## src/rtl/rv32i_pkg.sv

```systemverilog
// Shared RV32I definitions used by the MEM-stage load/store unit:
// funct3 access-width codes, LSU state encoding and default bus timeout.
package rv32i_pkg;

  localparam logic [2:0] F3_B  = 3'b000;
  localparam logic [2:0] F3_H  = 3'b001;
  localparam logic [2:0] F3_W  = 3'b010;
  localparam logic [2:0] F3_BU = 3'b100;
  localparam logic [2:0] F3_HU = 3'b101;

  localparam int unsigned LSU_TIMEOUT_DEFAULT = 255;

  typedef enum logic [1:0] {
    LSU_IDLE = 2'd0,
    LSU_WAIT = 2'd1,
    LSU_RESP = 2'd2
  } lsu_state_e;

endpackage

```

## src/rtl/lsu_load_align.sv

```systemverilog
// Load data alignment: picks the addressed byte/half out of the captured bus word
// and sign- or zero-extends it according to funct3.
module lsu_load_align
  import rv32i_pkg::*;
(
  input  logic [31:0] word_i,
  input  logic [2:0]  funct3_i,
  input  logic [1:0]  offset_i,
  output logic [31:0] data_o
);

  logic [7:0]  byte_sel;
  logic [15:0] half_sel;

  always_comb begin
    case (offset_i)
      2'd0:    byte_sel = word_i[7:0];
      2'd1:    byte_sel = word_i[15:8];
      2'd2:    byte_sel = word_i[23:16];
      default: byte_sel = word_i[31:24];
    endcase
    half_sel = offset_i[1] ? word_i[31:16] : word_i[15:0];
  end

  always_comb begin
    case (funct3_i)
      F3_B:    data_o = {{24{byte_sel[7]}}, byte_sel};
      F3_BU:   data_o = {24'd0, byte_sel};
      F3_H:    data_o = {{16{half_sel[15]}}, half_sel};
      F3_HU:   data_o = {16'd0, half_sel};
      default: data_o = word_i;
    endcase
  end

endmodule

```

## src/rtl/load_store_unit.sv

```systemverilog
// MEM-stage load/store unit: checks alignment, runs one req/ready data-bus transfer
// per memory instruction (IDLE -> WAIT -> RESP) and stalls the pipeline meanwhile.
module load_store_unit
  import rv32i_pkg::*;
#(
  parameter int unsigned TIMEOUT = LSU_TIMEOUT_DEFAULT
) (
  input  logic        clk,
  input  logic        rst_n,
  input  logic        MemReadM,
  input  logic        MemWriteM,
  input  logic [2:0]  Funct3M,
  input  logic [31:0] ALUResultM,
  input  logic [31:0] WriteDataM,
  output logic [31:0] ReadDataM,
  output logic        StallM,
  output logic        MisalignM,
  output logic        BusErrM,
  output logic        dmem_req,
  output logic        dmem_we,
  output logic [31:0] dmem_addr,
  output logic [31:0] dmem_wdata,
  output logic [3:0]  dmem_be,
  input  logic [31:0] dmem_rdata,
  input  logic        dmem_ready
);

  localparam logic [15:0] TMO = 16'(TIMEOUT);

  lsu_state_e  state_q, state_d;
  logic        we_q, berr_q;
  logic [31:0] addr_q, wdata_q, rdata_q;
  logic [3:0]  be_q;
  logic [2:0]  f3_q;
  logic [1:0]  off_q;
  logic [15:0] cnt_q, cnt_d;

  logic        access, fault, accept, timeout;
  logic [3:0]  be_new;
  logic [31:0] wdata_new, load_data;

  assign access = MemReadM | MemWriteM;

  always_comb begin
    case (Funct3M)
      F3_B, F3_BU: fault = 1'b0;
      F3_H, F3_HU: fault = ALUResultM[0];
      F3_W:        fault = |ALUResultM[1:0];
      default:     fault = 1'b1;
    endcase
  end

  // Width comes from funct3[1:0]; unsigned loads share the signed encodings there.
  always_comb begin
    case (Funct3M[1:0])
      2'b00: begin
        be_new    = 4'b0001 << ALUResultM[1:0];
        wdata_new = {4{WriteDataM[7:0]}};
      end
      2'b01: begin
        be_new    = 4'b0011 << {ALUResultM[1], 1'b0};
        wdata_new = {2{WriteDataM[15:0]}};
      end
      default: begin
        be_new    = 4'b1111;
        wdata_new = WriteDataM;
      end
    endcase
  end

  assign accept  = (state_q == LSU_IDLE) && access && !fault;
  assign cnt_d   = cnt_q + 16'd1;
  assign timeout = !dmem_ready && (cnt_d == TMO);

  always_comb begin
    state_d = state_q;
    case (state_q)
      LSU_IDLE: if (accept) state_d = LSU_WAIT;
      LSU_WAIT: if (dmem_ready || timeout) state_d = LSU_RESP;
      LSU_RESP: state_d = LSU_IDLE;
      default:  state_d = LSU_IDLE;
    endcase
  end

  always_ff @(posedge clk or negedge rst_n) begin
    if (!rst_n) begin
      state_q <= LSU_IDLE;
      we_q    <= 1'b0;
      berr_q  <= 1'b0;
      addr_q  <= '0;
      wdata_q <= '0;
      rdata_q <= '0;
      be_q    <= '0;
      f3_q    <= '0;
      off_q   <= '0;
      cnt_q   <= '0;
    end else begin
      state_q <= state_d;
      if (accept) begin
        we_q    <= MemWriteM;
        addr_q  <= {ALUResultM[31:2], 2'b00};
        be_q    <= be_new;
        wdata_q <= wdata_new;
        f3_q    <= Funct3M;
        off_q   <= ALUResultM[1:0];
        cnt_q   <= '0;
        berr_q  <= 1'b0;
      end
      if (state_q == LSU_WAIT) begin
        if (dmem_ready) begin
          if (!we_q) rdata_q <= dmem_rdata;
        end else begin
          cnt_q <= cnt_d;
          if (timeout) berr_q <= 1'b1;
        end
      end
    end
  end

  lsu_load_align u_load_align (
    .word_i   (rdata_q),
    .funct3_i (f3_q),
    .offset_i (off_q),
    .data_o   (load_data)
  );

  assign dmem_req   = (state_q == LSU_WAIT);
  assign dmem_we    = we_q;
  assign dmem_addr  = addr_q;
  assign dmem_wdata = wdata_q;
  assign dmem_be    = be_q;

  // rst_n gates the combinational IDLE decisions so nothing upstream freezes in reset.
  assign StallM    = rst_n && ((state_q == LSU_WAIT) || accept);
  assign MisalignM = rst_n && (state_q == LSU_IDLE) && access && fault;
  assign BusErrM   = (state_q == LSU_RESP) && berr_q;
  assign ReadDataM = ((state_q == LSU_RESP) && !we_q && !berr_q) ? load_data : 32'd0;

endmodule

```

## config.mk

```make
export PLATFORM = asap7
export DESIGN_NAME = load_store_unit
export DESIGN_NICKNAME = d
export VERILOG_FILES = /design/src/rtl/rv32i_pkg.sv /design/src/rtl/lsu_load_align.sv /design/src/rtl/load_store_unit.sv
export SDC_FILE = /design/constraint.sdc
export NUM_CORES = 1
export LEC_CHECK = 0
export BUFFER_PORTS_ARGS = -buffer_cell BUFx2_ASAP7_75t_R
export CORE_MARGIN = 1.5
export CORE_UTILIZATION = 58
export CORNER = BC
export DETAILED_ROUTE_END_ITERATION = 8
export PLACE_DENSITY_LB_ADDON = 0.2
export SLEW_MARGIN = 10
export SYNTH_ARGS = -nofsm -noshare
export SYNTH_HDL_FRONTEND = slang
export SYNTH_SLANG_ARGS = --single-unit
```

## constraint.sdc

```tcl
# times in ps, capacitances in fF
create_clock -name clk -period 465 [get_ports clk]
set_input_delay 46.5 -clock clk [delete_from_list [all_inputs] [get_ports clk]]
set_output_delay 46.5 -clock clk [all_outputs]
set_load 0.5 [all_outputs]
```

# Yosys cells after proc, flatten, opt, wreduce, memory -nomap -nowiden
# Cells that the tools add are included.
[word_totals] ff_bits=123 in_bits=104
[classes] n_mux=17 shifts=2 n_reduce_logical=26 eq_ne=15 bitwise_logic=2 n_addsub=1
[ops] op="case mux 32 bit (4 select lines)" count=1
[ops] op="two-way mux 16 bit" count=4
[ops] op="case mux 32 bit (2 select lines)" count=1
[ops] op="two-way mux 32 bit" count=1
[ops] op="case mux 8 bit (3 select lines)" count=1
[ops] op="adder 16 x 1 -> 16 bit, second input constant" count=1
[ops] op="equality test 16 x 8 -> 1 bit, second input constant" count=1
[ops] op="equality test 3 bit, second input constant" count=4
[ops] op="logical AND 1 bit" count=10
[ops] op="case mux 4 bit (2 select lines)" count=1
[ops] op="equality test 2 x 1 -> 1 bit, second input constant" count=3
[ops] op="equality test 3 x 1 -> 1 bit, second input constant" count=2
[ops] op="zero test 2 bit" count=3
[ops] op="zero test 3 bit" count=2
[ops] op="OR reduction 2 bit" count=3
[ops] op="equality test 2 bit, second input constant" count=2
[ops] op="zero test 1 bit" count=4
[ops] op="two-way mux 1 bit" count=4
[ops] op="two-way mux 2 bit" count=2
[ops] op="case mux 2 bit (2 select lines)" count=1
[ops] op="left shift 1 x 2 -> 4 bit, first input constant" count=1
[ops] op="left shift 2 x 2 -> 4 bit, first input constant" count=1
[ops] op="equality test 3 x 2 -> 1 bit, second input constant" count=1
[ops] op="case mux 1 bit (3 select lines)" count=1
[ops] op="7 further kinds" count=8

# Logic depth before layout (Yosys ltp)
# Gate-level depths: netlist of the first run.
[depth] word_depth=9 ltp_mapped=7 mapped_depth_nobuf=5

# Hierarchy
# A second synthesis of the first run with hierarchy kept.
[unflattened] cells_unflattened=787 area_unflattened_um2=104.845
[by_module_without_submodules] module="load_store_unit" cells_each=673 n_inst=1 seq_area_each_um2=46.627 area_each_um2=91.650
[by_module_without_submodules] module="lsu_load_align" cells_each=114 n_inst=1 seq_area_each_um2=0.000 area_each_um2=13.195

# Least setup slack after synthesis of the first run
# Ideal clock, no wire load.
[synth_timing] path_type="input-to-output" start="in ALUResultM[0]" end="out StallM" t_arrival_ps=173.5 path_slack_ps=245.0 stages=6 path_cell_list="BUFx2 -> OA31x2 -> OAI22x1 -> AND2x2 -> BUFx2 -> OA21x2"
[synth_via] elab_chain_cells=6
[synth_lines] element="from (decl)" line="load_store_unit.sv:13" text="input logic [31:0] ALUResultM,"
[synth_lines] element="OR reduction 2 bit" line="load_store_unit.sv:48" text="F3_W: fault = |ALUResultM[1:0];"
[synth_lines] element="case mux 1 bit (3 select lines) *" line="load_store_unit.sv:45" text="case (Funct3M)"
[synth_lines] element="zero test 1 bit *" line="load_store_unit.sv:71" text="assign accept = (state_q == LSU_IDLE) && access && !fault;"
[synth_lines] element="logical AND 1 bit *" line="load_store_unit.sv:71"
[synth_lines] element="logical OR 1 bit *" line="load_store_unit.sv:134" text="assign StallM = rst_n && ((state_q == LSU_WAIT) || accept);"
[synth_lines] element="logical AND 1 bit *" line="load_store_unit.sv:134"
[synth_lines] element="to (decl)" line="load_store_unit.sv:16" text="output logic StallM,"
# Every way passes the cells marked *; elsewhere a longest branch is shown, timed or not.

# Worst setup path in the final report of the first run
[layout_timing] start="in Funct3M[1]" end="out StallM"
[layout_via] elab_chain_cells=7
[layout_lines] element="from (decl)" line="load_store_unit.sv:12" text="input logic [2:0] Funct3M,"
[layout_lines] element="equality test 3 x 1 -> 1 bit, or another cell as far along" line="load_store_unit.sv:45"
[layout_lines] element="OR reduction 2 bit" line="load_store_unit.sv:45"
[layout_lines] element="case mux 1 bit (3 select lines) *" line="load_store_unit.sv:45"
[layout_lines] element="zero test 1 bit *" line="load_store_unit.sv:71"
[layout_lines] element="logical AND 1 bit *" line="load_store_unit.sv:71"
[layout_lines] element="logical OR 1 bit *" line="load_store_unit.sv:134"
[layout_lines] element="logical AND 1 bit *" line="load_store_unit.sv:134"
# Marks and branches as above.

==> metrics.md, run 1 <==
| Metric | Value |
|---|---|
| Outcome | finished clean |
| Sequential area share after synthesis | 47.0% |
| First-pass GRT wire length | 3860 µm |
| Starting Density | 60.1% |
| Max-slew headroom | 40.1% |
| Hold depth | 2 |
| Drt drc | 0 |
| DR WL/cell | 2.08 µm |
| Critical-path top delay cell | OA31x2 |
| Final setup viols | 0 |
| Leakage power | 0.0621 µW |
| Crit-path cells | BUFx2 -> OA31x2 -> OAI22x1 -> BUFx3 -> AND2x2 -> OA21x2 -> BUFx2 |
| Critical Path Most Common Cell | BUFx2 |
| Worst r2r path cells | 4 |
| Largest family of logic cells by synthesized area | compound AO/OA/AOI/OAI gates |
| CP Launch Type | primary input |
| Bufs on Longest Clock Path | 2 |
| Die Area | 259 µm² |
| Worst-path clk slew | ~12 ps |
| Vias in the first global route | 7309 |
| Hold Crit Start | dmem_ready |
| Worst hold endpoint | state_q[1]$_DFFE_PN0P_ |
| Ys flop type | DFFASRHQNx1 |
| Tot GR Track Use | between 10% and 20% |
| Number of vias per cell | 6.93 |
| Flop2flop setup slack | ~150 ps |
| Syn Area/Cell | 0.136 µm² |
| Worst-Margin Slew | 192 ps |
| Mapped Area | 99.2 µm² |
| Share of cells above drive strength 1 | 37.5% |
| Largest net degree at the start of global routing | 79 |
| Critical Path End Type | primary output |
| Period utilisation layout | between 70% and 80% |
| Initial drt markers | 165 |
| Core region area | 165 µm² |
| Largest delay share family, worst path | buffers and inverters |
| Via count | 8100 |
| ANT cells | 0 |
| Max VDD drop | 5.70 mV |
| Rows | 47 |
| Worst-skew pair later-pin latency | 61 ps |
| Layout area overhead | 27.6% |
| Critical path data arrival time | 324 ps |
| Post-layout util | 76.6% |
| #FFs+latches synth | 123 |
| Gr ovfl total | 0 |
| Die Wd | approximately 16 µm |
| CP Launch Point | Funct3M[1] |
| Die span in y | around 16 µm |
| Worst-path fanout max | 41 |
| Post-route antenna net violation count | 0 |
| Post-Route WL | approximately 2400 µm |
| Fmax | between 2 and 3 GHz |
| Root buffer cell | BUFx4 |
| FF/Latch Area | 46.6 µm² |
| Number of CTS-inserted buffers | 17 |
| Total of max-cap violations | 0 |
| Power Density | 15400 nW/µm² |
| Number of port buffers | 206 |
| Adder-cell share of the synthesized area | 0% |
| Drt first pass iters | 4 |
| CP Buf/Inv Count | 3 |
| H-tree depth | 4 |
| Fillers | between 800 and 900 |
| Multi-input combinational cell area | 43.9 µm² |
| Crit path largest cell delay | around 46 ps |
| Worst Skew | around 3.7 ps |
| DP Wirelength | about 1800 µm |
| Setup Crit Path Kind | primary input to primary output |
| Post-synthesis compound-gate area fraction | around a quarter |
| Layout Nets | 1165 |
| FF-to-FF Start | state_q[0]$_DFFE_PN0P_ |
| Final slew viol count | 0 |
| Setup TNS | 0 ps |
| CTS tree | built |
| Ys async rst share | 100% |
| Tightest Hold Check Type | primary input to register |
| Setup repair bufs after CTS | 0 |
| Clock Sinks | 123 |
| CTS resizes | 0 |
| Cells after Synth | between 700 and 800 |
| Simple-Gate Fraction of Synth Area | 17.6% |
| RR Endpoint | dmem_wdata[2]$_DFFE_PN0P_ |
| RSZ-0062 raised after global routing | false |
| Period minus WS final | between 300 and 400 ps |
| Final hold violation count | 0 |
| Global placement routability congestion | around 0.58 |
| Data required, critical path | 419 ps |
| Ys Warns | 1 |
| XOR/XNOR Fraction of Synth Area | 0.647% |
| Io pins | roughly 210 |
| Synth cell types | 31 |
what timing repair did:
item	4_1_cts	5_1_grt
hold buffers	33	0
setup endpoints to repair	0	0
hold endpoints to repair	33	0
synthesized netlist by cell type, types with 3 or more instances:
master         n  area share, %
XNOR2x2        4           0.65
AND2x2        16            1.4
OAI21x1        8           0.94
AOI21x1       28            3.3
OA222x2        5           0.88
NAND2x1       44            3.9
AO21x1        90            7.9
OA21x2        59            6.1
OAI22x1       10            1.5
OR3x1         14            1.2
BUFx2         50            3.7
NOR2x1        52            4.6
AO32x1         3           0.35
INVx1        105            4.6
DFFASRHQNx1  123             47
OR2x2          3           0.26
AND3x1        52            4.6
OA211x2       35            4.1
OR4x1          9           0.93
cell families after synthesis:
logic type / after synthesis
AOI/OAI and AO/OA: 244
other: 2
xor gates and xnor gates: 4
and+or+nand+nor: 196
buffers and inverters: 158
DFF: 123
area by class of cell:
| type | count | area share [%] |
|---|---|---|
| Clock buffer | 21 | 3.35 |
| Clock inverter | 11 | 0.795 |
| Inverter | 105 | 3.63 |
| Multi-Input combinational cell | 444 | 34.7 |
| Sequential cell | 123 | 36.8 |
| Tap cell | 94 | 2.17 |
| Tie cell | 125 | 4.32 |
| Timing Repair Buffer | 245 | 14.2 |
worst max path at each step:
stage / to / slack [ps] / depth (start not counted)
floorplan: StallM / 245 / 6
global placement: StallM / 111 / 7
detailed placement: StallM / 112 / 7
CTS: ReadDataM[0] / 102 / 6
global route: ReadDataM[0] / 86 / 6
finish: StallM / 95 / 7
layer usage:
layer / track usage [%] / part of all wire [%] / up-vias / wire (µm)
M1: - / - / 2989 / -
M2: 25.1 / 33 / 4255 / 791
M3: 21.7 / 47 / 722 / 1140
M4: 5.48 / 15 / 134 / 365
M5: 4.07 / 5.3 / 0 / 130
M6: 0 / 0 / 0 / 0
M7: 0 / 0 / - / 0
report_power, final:
group          switching, µW  internal [µW]
clock                    182            270
combinational            352            396
sequential               152            603
total                    685           1270
flip-flops by register name, indices dropped and copies added, names as in the netlist:
| signal | cells |
|---|---|
| dmem_wdata | 32 |
| dmem_we | 1 |
| dmem_addr | 30 |
| berr_q | 1 |
| cnt_q | 16 |
| state_q | 2 |
| f3_q | 3 |
| off_q | 2 |
| dmem_be | 4 |
| rdata_q | 32 |
per-stage QoR:
step	power [µW]	instances	setup slack, ps	hold slack, ps	instance area [µm²]
5_1_grt	2020	1168	86.2	1.30	127
2_1_floorplan	1300	850	245	29.6	105
3_5_place_dp	1500	1103	112	39.5	119
6_report	1950	1168	94.8	3.70	127
4_1_cts	1950	1168	102	2.74	127
3_3_place_gp	1490	1103	111	39.3	119
placed cells by master (no fill, tap or decap), types with 4 or more instances in the layout:
cell type	count
BUFx2	238
OR3x1	14
INVx1	105
AO21x1	90
AND3x1	52
TIEHIx1	123
INVx5	5
OA21x2	59
AOI21x1	28
XNOR2x2	4
OA222x2	5
OAI22x1	10
BUFx3	7
AND2x2	16
OA211x2	35
NOR2x1	52
NAND2x1	43
OR4x1	9
BUFx10	16
OAI21x1	8
INVx4	4
DFFASRHQNx1	123
worst reg2reg max path: cells and delay by family (launching register included):
kind | cells | stage delay (ps)
compound gates | 2 | 102
buf+inv | 1 | 47
flops | 1 | 54
simple gates | 1 | 97
Power figures use the tool's default switching activity.
==> inputs of run 2 (changes only) <==
Settings changed: CORE_UTILIZATION 58 to 49.
Clock period 465 ps to 312 ps, I/O delays scaled along.
==> run 2 against run 1 <==
Clock skew is 0.87 ps higher. Design area is 7.8% higher. Wire length is 8.5% higher. Global-route usage is 0.79 points lower. Sequential share of layout area is 2.7 points lower. Utilization is 8.2 points lower. Via count is 5.5% higher. Combinational power is 58% higher. Worst setup slack worse by 80 ps. Count of clock-buffer cells in the layout is 1 lower. Clock power is 45% higher.
==> metrics.md, run 2 (synthesis gave the netlist of run 1 again) <==
| Metric | Value |
|---|---|
| Outcome | finished clean (unchanged) |
| Hold_ws | 2.73 ps (was 3.70 ps) |
| Switching part of the total power | 35.4% (was 35.1%) |
| Placed Cells | 1121 (was 1103) |
| Number of CTS-inserted buffers | 17 (unchanged) |
| Power share of the sequential group | 37.5% (was 38.6%) |
| Setup TNS | 0 ps (unchanged) |
| Via count | 8545 (was 8100) |
| NetSw | 1040 µW (was 685 µW) |
| Die span in y | 17.2 µm (was 16.1 µm) |
| Placed cell areas | 120 µm² (was 119 µm²) |
| Worst Skew | 4.55 ps (was 3.68 ps) |
| DR WL/cell | 2.02 µm (was 2.08 µm) |
| Fmax | around 3.4 GHz |
| RSZ-0062 raised after global routing | false (unchanged) |
| Worst-Margin Slew | 127 ps (was 192 ps) |
| Max VDD drop | 7.85 mV (was 5.70 mV) |
| Flop2flop setup slack | 70 ps (was 149 ps) |
| Data required, critical path | 281 ps (was 419 ps) |
| Period minus WS final | 298 ps |
| Rows | 52 (was 47) |
| Period utilisation layout | 95.4% |
| Multi-input combinational cell area | 43.9 µm² (unchanged) |
| Crit path to | StallM (unchanged) |
| Io pins | 209 (unchanged) |
| Worst r2r path cells | 5 (was 4) |
| Worst-skew pair later-pin latency | 63 ps (was 61 ps) |
| Largest net degree at the start of global routing | 55 (was 79) |
| Int Power | 1900 µW (was 1270 µW) |
| Power Density | 21600 nW/µm² (was 15400 nW/µm²) |
| Tightest Hold Check Type | primary input to register (unchanged) |
| Post-Layout Cell Count | 1309 (was 1168) |
| Layout area overhead | 37.6% (was 27.6%) |
| Setup Crit Path Kind | register to primary output (was primary input to primary output) |
| Critical Path End Type | primary output (unchanged) |
| Worst-path clk slew | 13 ps (was 12 ps) |
| Tot GR Track Use | 10.6% (was 11.4%) |
| Share of cells above drive strength 1 | 44.3% (was 37.5%) |
| First-pass GRT wire length | 4120 µm (was 3860 µm) |
| Worst-path fanout max | 32 (was 41) |
| Die Wd | 17.2 µm (was 16.1 µm) |
| M3 wire length | 1250 µm (was 1140 µm) |
| Global placement routability congestion | 0.569 (was 0.579) |
| Number of port buffers | 206 (unchanged) |
| Final setup viols | 0 (unchanged) |
| FF-to-FF Start | cnt_q[2]$_DFF_PN0_ (was state_q[0]$_DFFE_PN0P_) |
| Root buffer cell | BUFx4 (unchanged) |
| Post-Route WL | 2640 µm (was 2430 µm) |
| Clock Sinks | 123 (unchanged) |
| Total of max-cap violations | 0 (unchanged) |
| Most common cell after layout, fill and taps aside | BUFx2 (unchanged) |
| M4 wire len | 327 µm (was 365 µm) |
| Top layer in use | M5 (unchanged) |
| Layout Nets | 1296 (was 1165) |
| Leakage power | 0.0681 µW (was 0.0621 µW) |
| CP Launch Point | state_q[0]$_DFFE_PN0P_ (was Funct3M[1]) |
| Drt first pass iters | 4 (unchanged) |
| Gr ovfl total | 0 (unchanged) |
| Initial drt markers | 248 (was 165) |
| Bufs on Longest Clock Path | 2 (unchanged) |
| CTS tree | built (unchanged) |
| DRT M2 WL | 948 µm (was 791 µm) |
| H-tree depth | 4 (unchanged) |
| Number of vias per cell | 6.53 (was 6.93) |
| Final slew viol count | 0 (unchanged) |
| Post-Layout Inst Area | 136 µm² (was 127 µm²) |
| FF/Latch Area | 46.6 µm² (unchanged) |
| Post-route antenna net violation count | 0 (unchanged) |
| DP Wirelength | 1820 µm (was 1790 µm) |
| Core region area | 199 µm² (was 165 µm²) |
| Fillers | 1060 (was 827) |
| Gate power share | 40.2% (was 38.3%) |
| Clock share of power | 22.3% (was 23.1%) |
| RR Endpoint | state_q[1]$_DFFE_PN0P_ (was dmem_wdata[2]$_DFFE_PN0P_) |
| Drt drc | 0 (unchanged) |
| ANT cells | 0 (unchanged) |
| Die Area | 297 µm² (was 259 µm²) |
| Starting Density | 49.8% (was 60.1%) |
| CP Launch Type | register (was primary input) |
| Commonest non-fill, non-tap cells in the layout | BUFx2, DFFASRHQNx1, TIEHIx1, INVx1, AO21x1 (unchanged) |
| Vias in the first global route | 7913 (was 7309) |
| Max-slew headroom | 60.3% (was 40.1%) |
| Critical path data arrival time | 266 ps (was 324 ps) |
| Final hold violation count | 0 (unchanged) |
-- run 2: layer usage --
layer | GRT usage (%) | vias up
M5 | 3.72 | 0
M2 | 23.9 | 4541
M3 | 20.2 | 623
M7 | 0 | -
M1 | - | 3251
M4 | 4.53 | 130
M6 | 0 | 0
-- run 2: final cells by class --
| class | instances | area share [%] |
|---|---|---|
| clock buffer | 20 | 2.94 |
| clock inverter | 12 | 0.769 |
| inverter | 105 | 3.37 |
| multi-input combinational | 444 | 32.2 |
| sequential | 123 | 34.2 |
| tap | 104 | 2.22 |
| tie | 125 | 4.01 |
| timing repair buffer | 376 | 20.3 |
-- run 2: worst min-delay path by stage --
stage                              start                         to  slack [ps]  cells after the start
after floorplan                    rst_n           berr_q$_DFF_PN0_          14                      0
after CTS                 ALUResultM[21]  dmem_addr[21]$_DFFE_PN0P_        0.04                      4
after global routing          dmem_ready     state_q[1]$_DFFE_PN0P_        0.02                      3
after detailed placement           rst_n    rdata_q[26]$_DFFE_PN0P_          39                      1
final                     ALUResultM[15]  dmem_addr[15]$_DFFE_PN0P_           3                      4
after global placement             rst_n    rdata_q[26]$_DFFE_PN0P_          38                      1
-- run 2: power groups by stage --
stage          clock network, µW  registers [µW]  logic (µW)
6_report                     657            1100        1180
5_1_grt                      683            1120        1240
2_1_floorplan                  0            1080         852
3_5_place_dp                   0            1110        1120
4_1_cts                      663            1100        1170
3_3_place_gp                   0            1110        1120
-- run 2: critical path, cell delays in order (launching register included) --
cell         delay [ps]
DFFASRHQNx1          54
OA211x2              56
AND2x2               49
OA21x2               29
BUFx2                13
-- run 2: timing repair --
action | in CTS | in global routing
endpoints found under the setup margin | 0 | 5
setup buffers | 0 | 1
hold buffers | 149 | 6
gates resized for setup | 0 | 0
hold endpoints to repair | 126 | 6
-- run 2: metrics by stage --
step	power [µW]	util [%]	setup slack (ps)
after floorplan	1930	-	102
after global placement	2230	60.2	71.7
after detailed placement	2240	60.2	68.9
after CTS	2930	68.2	6.64
after global routing	3040	68.4	3.09
final	2940	68.4	14.4
